<file path="config.mk">
export PLATFORM = ihp-sg13g2
export DESIGN_NAME = hub75_bcm_driver
export DESIGN_NICKNAME = d
export VERILOG_FILES = /design/src/rtl/hub75_pkg.sv /design/src/rtl/hub75_bcm_timer.sv /design/src/rtl/hub75_bcm_driver.sv
export SDC_FILE = /design/constraint.sdc
export NUM_CORES = 1
export LEC_CHECK = 0
export BUFFER_PORTS_ARGS = -buffer_cell sg13g2_buf_2
export CAP_MARGIN = 20
export CORE_AREA = 20 20 117 120
export DETAILED_ROUTE_END_ITERATION = 7
export DIE_AREA = 0 0 137 140
export GPL_TIMING_DRIVEN = 1
export SETUP_SLACK_MARGIN = 0.5
export SLEW_MARGIN = 20
export SYNTH_ARGS = -nofsm -noshare
export SYNTH_HDL_FRONTEND = slang
export SYNTH_HIERARCHICAL = 1
export SYNTH_SLANG_ARGS = --single-unit
</file>
<file path="constraint.sdc">
create_clock -name i_clock -period 1.5 [get_ports i_clock]
set_clock_uncertainty 0.2 [all_clocks]
set_input_delay 0.15 -clock i_clock [delete_from_list [all_inputs] [get_ports i_clock]]
set_output_delay 0.15 -clock i_clock [all_outputs]
set_load 0.005 [all_outputs]
</file>
<file path="src/rtl/hub75_pkg.sv">
// Shared definitions for the HUB75 BCM scan engine: FSM state codes,
// pixel channel field offsets and the bits_for width helper.
package hub75_pkg;

  // FSM state encoding shared by the driver and anything that observes it.
  localparam logic [3:0] ST_IDLE     = 4'd0;
  localparam logic [3:0] ST_ADDR     = 4'd1;
  localparam logic [3:0] ST_LOAD     = 4'd2;
  localparam logic [3:0] ST_CLK_HI   = 4'd3;
  localparam logic [3:0] ST_CLK_LO   = 4'd4;
  localparam logic [3:0] ST_WAIT     = 4'd5;
  localparam logic [3:0] ST_BLANK    = 4'd6;
  localparam logic [3:0] ST_LATCH_HI = 4'd7;
  localparam logic [3:0] ST_LATCH_LO = 4'd8;
  localparam logic [3:0] ST_UNBLANK  = 4'd9;
  localparam logic [3:0] ST_DEAD     = 4'd10;

  // Channel field positions inside a pixel word, in units of COLOR_DEPTH.
  // The pixel is {r,g,b} with r in the most significant field.
  localparam int R_OFS = 2;
  localparam int G_OFS = 1;
  localparam int B_OFS = 0;

  // Number of bits needed to hold the value (at least 1).
  function automatic int bits_for(input int value);
    int width;
    width = 1;
    for (int i = 1; i < 31; i++) begin
      if ((value >> i) != 0) width = i + 1;
    end
    return width;
  endfunction

endpackage

</file>
<file path="src/rtl/hub75_bcm_timer.sv">
// Show-time down-counter for binary-code modulation. Loading sets the count
// to BASE_TICKS<<plane; it then decrements once per cycle until it reaches 0.
module hub75_bcm_timer
  import hub75_pkg::*;
#(
  parameter int BASE_TICKS  = 8,
  parameter int COLOR_DEPTH = 4,
  parameter int PLANE_BITS  = 2,
  parameter int CNT_BITS    = 7
) (
  input  logic                  i_clock,
  input  logic                  i_reset,
  input  logic                  i_load,
  input  logic [PLANE_BITS-1:0] i_plane,
  output logic                  o_zero
);

  logic [CNT_BITS-1:0] count;

  // Load has priority; otherwise count down to zero and stay there.
  // NOTE: state registers use non-blocking (<=) so every flop samples the
  // values from before the clock edge, independent of statement order.
  always_ff @(posedge i_clock or posedge i_reset) begin
    if (i_reset) begin
      count <= '0;
    end else if (i_load) begin
      count <= CNT_BITS'(BASE_TICKS << i_plane);
    end else if (count != '0) begin
      count <= count - 1'b1;
    end
  end

  assign o_zero = (count == '0);

endmodule

</file>
<file path="src/rtl/hub75_bcm_driver.sv">
// HUB75 panel scan engine with binary-code-modulation colour depth.
// Fetches both panel halves from a synchronous-read framebuffer, shifts one
// bit-plane per row, latches it and keeps it lit for BASE_TICKS<<plane cycles
// while the next plane is shifted in underneath.
// Optional build macro: HUB75_DEADTIME_EN adds DEADTIME blank cycles after
// every latch/address change to suppress ghosting.
module hub75_bcm_driver
  import hub75_pkg::*;
#(
  parameter  int COLS        = 64,
  parameter  int ROWS        = 64,
  parameter  int COLOR_DEPTH = 4,
  parameter  int BASE_TICKS  = 8,
  parameter  int DEADTIME    = 2,
  localparam int ADDR_BITS   = bits_for(ROWS / 2 - 1),
  localparam int COL_BITS    = bits_for(COLS - 1),
  localparam int PIX_BITS    = 3 * COLOR_DEPTH
) (
  input  logic                          i_clock,
  input  logic                          i_reset,
  input  logic                          i_enable,
  output logic [ADDR_BITS+COL_BITS-1:0] o_fb_addr,
  input  logic [PIX_BITS-1:0]           i_fb_data_0,
  input  logic [PIX_BITS-1:0]           i_fb_data_1,
  output logic                          o_clock,
  output logic                          o_latch,
  output logic                          o_blank,
  output logic [2:0]                    o_rgb_0,
  output logic [2:0]                    o_rgb_1,
  output logic [4:0]                    o_address,
  output logic                          o_frame_done
);

  localparam int PLANE_BITS = bits_for(COLOR_DEPTH - 1);
  localparam int CNT_BITS   = bits_for(BASE_TICKS << (COLOR_DEPTH - 1));

  localparam logic [ADDR_BITS-1:0]  LAST_ROW   = ADDR_BITS'(ROWS / 2 - 1);
  localparam logic [COL_BITS-1:0]   LAST_COL   = COL_BITS'(COLS - 1);
  localparam logic [PLANE_BITS-1:0] LAST_PLANE = PLANE_BITS'(COLOR_DEPTH - 1);

  logic [3:0]            state;
  logic [3:0]            next_state;
  logic [ADDR_BITS-1:0]  row;
  logic [COL_BITS-1:0]   col;
  logic [PLANE_BITS-1:0] plane;
  logic                  show_zero;
  logic                  dead_done;

  // Both halves share one address; the RAM answers one cycle later.
  assign o_fb_addr = {row, col};

  // Select the current plane's bit from each channel, packed as {b,g,r}.
  function automatic logic [2:0] plane_bits(input logic [PIX_BITS-1:0]   pix,
                                            input logic [PLANE_BITS-1:0] pl);
    int idx;
    idx = int'(pl);
    return {pix[B_OFS*COLOR_DEPTH + idx],
            pix[G_OFS*COLOR_DEPTH + idx],
            pix[R_OFS*COLOR_DEPTH + idx]};
  endfunction

  hub75_bcm_timer #(
    .BASE_TICKS (BASE_TICKS),
    .COLOR_DEPTH(COLOR_DEPTH),
    .PLANE_BITS (PLANE_BITS),
    .CNT_BITS   (CNT_BITS)
  ) u_timer (
    .i_clock(i_clock),
    .i_reset(i_reset),
    .i_load (state == ST_UNBLANK),
    .i_plane(plane),
    .o_zero (show_zero)
  );

`ifdef HUB75_DEADTIME_EN
  localparam int DEAD_BITS = bits_for(DEADTIME);

  logic [DEAD_BITS-1:0] dead_cnt;

  // Dead-time counter: armed on entry to DEAD, runs down to zero.
  always_ff @(posedge i_clock or posedge i_reset) begin
    if (i_reset) begin
      dead_cnt <= '0;
    end else if (next_state == ST_DEAD && state != ST_DEAD) begin
      dead_cnt <= DEAD_BITS'(DEADTIME - 1);
    end else if (dead_cnt != '0) begin
      dead_cnt <= dead_cnt - 1'b1;
    end
  end

  assign dead_done = (dead_cnt == '0);
`else
  // Without the dead-time stage the parameter has no effect.
  logic unused_deadtime;
  assign unused_deadtime = (DEADTIME != 0);
  assign dead_done       = 1'b1;
`endif

  // Next-state decode for the shift/latch/show sequence.
  // NOTE: next_state gets a default before the case so no path leaves it
  // unassigned; otherwise synthesis would infer a latch.
  always_comb begin
    next_state = state;
    case (state)
      ST_IDLE:     if (i_enable) next_state = ST_ADDR;
      ST_ADDR:     next_state = ST_LOAD;
      ST_LOAD:     next_state = ST_CLK_HI;
      ST_CLK_HI:   next_state = ST_CLK_LO;
      ST_CLK_LO:   next_state = (col == '0) ? ST_WAIT : ST_ADDR;
      ST_WAIT:     if (show_zero) next_state = ST_BLANK;
      ST_BLANK:    next_state = ST_LATCH_HI;
      ST_LATCH_HI: next_state = ST_LATCH_LO;
`ifdef HUB75_DEADTIME_EN
      ST_LATCH_LO: next_state = ST_DEAD;
      ST_DEAD:     if (dead_done) next_state = ST_UNBLANK;
`else
      ST_LATCH_LO: next_state = ST_UNBLANK;
`endif
      ST_UNBLANK:  next_state = i_enable ? ST_ADDR : ST_IDLE;
      default:     next_state = ST_IDLE;
    endcase
  end

  // State, counters and registered panel outputs. Outputs are decoded from
  // next_state so each one is valid during the state that owns it.
  // NOTE: reset is asynchronous, so a reset mid-shift or mid-show drops the
  // panel to dark and idle without waiting for a clock edge.
  always_ff @(posedge i_clock or posedge i_reset) begin
    if (i_reset) begin
      state        <= ST_IDLE;
      row          <= '0;
      col          <= '0;
      plane        <= '0;
      o_clock      <= 1'b0;
      o_latch      <= 1'b0;
      o_blank      <= 1'b1;
      o_rgb_0      <= 3'b000;
      o_rgb_1      <= 3'b000;
      o_address    <= 5'd0;
      o_frame_done <= 1'b0;
    end else begin
      state        <= next_state;
      o_clock      <= (next_state == ST_CLK_HI);
      o_latch      <= (next_state == ST_LATCH_HI);
      o_frame_done <= (state == ST_UNBLANK) && (plane == LAST_PLANE) && (row == LAST_ROW);

      // Each new row/plane shift starts at the far column.
      if (next_state == ST_ADDR && (state == ST_IDLE || state == ST_UNBLANK)) begin
        col <= LAST_COL;
      end else if (state == ST_CLK_LO && col != '0) begin
        col <= col - 1'b1;
      end

      if (state == ST_LOAD) begin
        o_rgb_0 <= plane_bits(i_fb_data_0, plane);
        o_rgb_1 <= plane_bits(i_fb_data_1, plane);
      end

      if (next_state == ST_LATCH_HI) begin
        o_address <= 5'(row);
      end

      // The previous plane stays lit while shifting; dark only around the
      // latch, and in IDLE once the last plane's show time has run out.
      if (next_state == ST_BLANK) begin
        o_blank <= 1'b1;
      end else if (next_state == ST_UNBLANK) begin
        o_blank <= 1'b0;
      end else if (state == ST_IDLE && show_zero) begin
        o_blank <= 1'b1;
      end

      if (state == ST_UNBLANK) begin
        if (plane == LAST_PLANE) begin
          plane <= '0;
          row   <= (row == LAST_ROW) ? '0 : row + 1'b1;
        end else begin
          plane <= plane + 1'b1;
        end
      end
    end
  end

endmodule

</file>
* Yosys cells after proc, flatten, opt, wreduce, memory -nomap -nowiden
Cells that the tools add are included.
** Cells by class
- Add/subtract/negate cells :: 6
- $lt $le $gt $ge :: 3
- Equal/unequal tests :: 16
- Shift-type cells :: 1
- Muxes and demuxes :: 30
- Reductions and logical operators :: 15
** Operators by type and width (count)
- case mux 4 bit (10 select lines) :: 1
- equality test 4 x 3 -> 1 bit (second input constant) :: 6
- binary-select mux 1 bit (select 4 bit) :: 4
- two-way mux 1 bit :: 14
- two-way mux 7 bit :: 2
- equality test 4 x 2 -> 1 bit (second input constant) :: 3
- equality test 4 bit (second input constant) :: 3
- two-way mux 6 bit :: 2
- equality test 4 x 1 -> 1 bit (second input constant) :: 2
- two-way mux 4 bit :: 2
- zero test 7 bit :: 1
- nonzero test 7 bit :: 1
- << shifter 4 x 2 -> 7 bit (first input constant) :: 1
- subtractor 7 x 1 -> 7 bit (second input constant) :: 1
- zero test 6 bit :: 1
- nonzero test 6 bit :: 1
- subtractor 6 x 1 -> 6 bit (second input constant) :: 1
- adder 4 x 2 -> 5 bit (first input constant) :: 1
- adder 5 x 1 -> 5 bit (second input constant) :: 1
- equality test 5 bit (second input constant) :: 1
- logical AND 1 bit :: 5
- < comparator 2 x 5 -> 1 bit (second input constant) :: 1
- < comparator 4 x 5 -> 1 bit (second input constant) :: 1
- < comparator 5 bit (second input constant) :: 1
- other kinds (12) :: 14
** Word-level totals
- Register bits after elaboration :: 39
- Input port bits :: 27
- Output and inout port bits :: 26
- Word-level logic and storage cells :: 83

* Longest topological paths before layout
- Depth after elaboration :: 6
- Gate-level depth with buffers :: 9
- Depth with buffers taken out :: 7

* Cells and area by module
Netlist, hierarchy kept.
** Modules (own cells, without submodules)
- hub75_bcm_driver :: times used 1, cells each 149, area each 2957.3 µm², seq. area each 1567.6 µm²
- hub75_bcm_timer :: times used 1, cells each 46, area each 720.3 µm², seq. area each 342.9 µm²

* Least setup slack after synthesis
OpenSTA, ideal clock, no wires.
- Path type :: register to register
- From :: register u_timer.count[0]
- To :: register col[0]
- Library setup time :: 0.128 ns
- Arrival time :: 1.176 ns
- Data required time :: 1.172 ns
- Slack :: -0.004 ns
- Cell stages (with the launch flop) :: 10
- Buffers on the path :: 2
- Clock period less this slack :: 1.504 ns
- Path through :: dfrbpq_1 -> or4_1 -> buf_4 -> nor2_1 -> nand2_1 -> nand3b_1 -> a221oi_1 -> and2_1 -> buf_8 -> a21oi_1
** On the way
- Word-level cells in the longest chain between the ends :: 6
- Elaborated cells between the ends (all ways) :: 7
- Classes of those cells :: 1 x eq/ne; 3 x mux; 3 x reduce/logical
** Ends and longest elaborated chain
- start: declaration :: line hub75_bcm_timer.sv:18 : logic [CNT_BITS-1:0] count;
- start signal: assignment :: line hub75_bcm_timer.sv:27 : count <= CNT_BITS'(BASE_TICKS << i_plane);
- start signal: assignment :: line hub75_bcm_timer.sv:29 : count <= count - 1'b1;
- zero test 7 bit (*) :: line hub75_bcm_timer.sv:33 : assign o_zero = (count == '0);
- net show_zero :: line hub75_bcm_driver.sv:46 : logic show_zero;
- two-way mux 4 bit (*) :: line hub75_bcm_driver.sv:110 : ST_WAIT: if (show_zero) next_state = ST_BLANK;
- case mux 4 bit (10 select lines) (*) :: line hub75_bcm_driver.sv:104 : case (state)
- equality test 4 x 1 -> 1 bit (*) :: line hub75_bcm_driver.sv:148 : if (next_state == ST_ADDR && (state == ST_IDLE || state == ST_UNBLANK)) begin
- logical AND 1 bit (*) :: line hub75_bcm_driver.sv:148
- two-way mux 6 bit or nonzero test 2 bit (tied branches)
- end signal: assignment :: line hub75_bcm_driver.sv:151 : col <= col - 1'b1;
- end: declaration :: line hub75_bcm_driver.sv:44 : logic [COL_BITS-1:0] col;
The timed path passes the listed nets; every way through them passes the cells marked *.
A chain may end at the register's enable or synchronous reset.

* Final worst setup path
- From :: register u_timer.count[1]
- To :: register col[4]
The elaborated chain is that of the path after synthesis.

==> reports/metrics.yaml <==
floorplan:
  die_h_um: 140
  io_pins: 53
  rows: 25
  core-area_mm2: 0.009117
  dieWidth_um: 137
  taps: 0
  start_util_pct: 40.34
  dieArea_mm2: 0.01918
global_routing:
  antenna_found_initial: 0
  grt_usage_pct: 5.238
  grt_start_max_net_pins: 9
  grt-ovfl-total: 0
  grt_pass1_wl_um: 11360
  grt_pass1_vias: 1771
sta:
  maxSlewHeadroom_pct: 91.07
  setup_tns_ps: 0
  finalMaxSlewViolations: 0
  hold_viol_final: 0
  period_share_pct: 85.67
  fmax_ghz: 0.7782
  setup_viol: 0
  layout_min_cycle_time_ps: 1285
  tightest_slew_ps: 223.9
  drv_fanout: 0
  rsz0062_at_grt: "yes"
route:
  wire_per_inst_um: 23.95
  drc: 0
  postRouteWirelength_um: 7519
  vias: 1775
  first_pass_iters: 4
  vias_per_cell: 5.653
  ant_nets: 0
  first_iter_violations: 125
worst_setup_path:
  cp.arrival_ps: 1180
  path_class: "reg -> reg"
  max_stage_delay_ps: 210
  path_delay_family: "simple AND/OR/NAND/NOR gates"
  start_kind: "register"
  path_max_fanout: 6
  worst-path-buf-inv: 1
  cp_cell_sequence: "or4_1 -> nor2_2 -> nand2_1 -> nand3b_1 -> a221oi_1 -> buf_4 -> nand2_1 -> a22oi_1"
  crit_required_ps: 1400
  endpoint_kind: "register"
  cp_slowest_cell: "a221oi_1"
  path_common_cell: "nand2_1"
clock_network:
  tritoncts: "done"
  cts_max_level: 3
  insertion_delay_ps: 220
  cts-buffers-inserted: 9
  cts_root_buffer: "buf_4"
  clock_sinks: 39
  cts_buffer_depth: 2
  path_clk_slew_ps: 40
power:
  p_leak_uw: 0.2926
  cellPowerDensity_mw_per_mm2: 790.1
  peakVddDrop_uv: 5678
finish:
  fin_area_mm2: 0.004970
  final_layout_size_suffix_gt1_share_pct: 39.81
  area_growth_pct: 35.13
  fin_nets: 336
  num_antenna_cells: 0
  fin_cells: 314
synth:
  yosysSeqAreaShare_pct: 51.95
  yosys_warnings: 4
  synth_seq_cells: 39
  synth_nets: 222
  synth.area.top_cells: "dfrbpq_1, mux4_1, mux2_1"
  yosysTopAreaCell: "dfrbpq_1"
  synth-main-ff-cell: "dfrbpq_1"
  avgSynthCellArea_um2: 18.86
  synth_top_area_share_pct: 51.95
  syn_inst: 195
  synth.distinct_cells: 30
  netlist_area_mm2: 0.003678
placement:
  gp_congestion: 0.5535
  port_buffers: 52
  place_hpwl_um: 5046
  dp.cells: 257
  place_area_mm2: 0.004200
worst_hold_path:
  hold_path.class: "in -> reg"
status:
  status: "completed"
job:
  drv_cap: 0
==> final cells by class <==
cell class	count	area, um2
clock buffer	15	174.2
clock inverter	1	5.443
fill	503	4148
inverter	14	94.35
multi-input combinational	131	1662
sequential	39	1938
timing repair buffer	114	1096
==> placed cells by master (no fill, tap or decap), drive strengths merged <==
cell,count
and3,1
or3,5
nor3,11
inv,15
dlygate4sd3,2
nor2,12
nor2b,4
and2,4
nand3,7
mux4,6
o21ai,14
nand4,2
dfrbpq,39
a221oi,2
xnor2,5
xor2,4
a22oi,6
nor4,2
nand2b,4
or4,2
nand2,15
a21oi,9
mux2,10
or2,1
buf,127
nand3b,5
==> final timing paths <==
kind	startpoint	cells after the start	slack, ps	to
worst max-delay path	u_timer/count[1]	8	210	col[4]
worst min-delay path	i_enable	4	30	state[0]
worst max register to register	u_timer/count[1]	8	210	col[4]
worst min register to register	row[4]	1	90	row[4]
max in group asynchronous	i_reset	3	700	col[1]
min in group asynchronous	i_reset	2	90	u_timer/count[6]
==> cell families after synthesis <==
group	synth area share, %
AOI/OAI and AO/OA	8.233
xor gates and xnor gates	3.552
buffers and inverters	6.216
DFF	51.95
muxes	11.15
and+or+nand+nor	18.90
==> sequential cells by signal (all words and copies together) (netlist names) <==
signal	cells
o_rgb_1	3
o_rgb_0	3
plane	2
u_timer/count	7
state	4
col	6
row	5
o_blank	1
o_clock	1
o_latch	1
o_address	5
o_frame_done	1
==> power breakdown <==
group | internal [uW] | switching (uW) | total [uW]
Sequential | 1800 | 148 | 1950
Clock | 267 | 241 | 507
Combinational | 786 | 681 | 1470
Total | 2860 | 1070 | 3930
==> routing by layer <==
metal	track usage (%)	part of all wire [%]	wire, um	vias to the layer above
Metal3	8.136	42	3191	30
Metal1	-	-	-	955
Metal5	0	0.16	12	-
Metal4	0	2.4	177	2
Metal2	13.55	55	4137	788
==> worst min-delay path, cell delays in order <==
cell	delay, ps
buf_2	70
nor3_1	40
nand2b_1	80
o21ai_1	40
==> repair_timing <==
action	in CTS	in global routing
setup buffers	28	11
hold buffers	0	2
pin swaps	17	18
setup endpoints to repair	38	40
resized for setup	37	18
hold endpoints to repair	0	1
==> synth_stat cells (2+ instances only) <==
cell type	number
dfrbpq_1	39
nand2_1	15
inv_1	14
o21ai_1	14
nor2_1	12
nor3_1	11
mux2_1	10
a21oi_1	9
nand3_1	7
a22oi_1	6
mux4_1	6
nand3b_1	5
xnor2_1	5
and2_1	4
buf_1	4
nand2b_1	4
or3_1	4
xor2_1	4
buf_4	3
buf_8	3
nor2b_1	3
a221oi_1	2
nand4_1	2
nor4_1	2
or4_1	2
==> stage by stage <==
| stage | hold slack [ps] | power [uW] | setup slack, ps | util, % |
|---|---|---|---|---|
| CTS | 8.288 | 3796 | 265.7 | 52.12 |
| finish | 27.82 | 3926 | 215.0 | 54.51 |
| global placement | 74.40 | 3050 | 115.1 | 46.07 |
| detailed placement | 83.10 | 3061 | 91.41 | 46.07 |
| global route | 18.22 | 4128 | 143.5 | 54.51 |
| floorplan | 70.17 | 2905 | 54.92 | - |
Note: power is estimated with default switching activity, not from simulation.
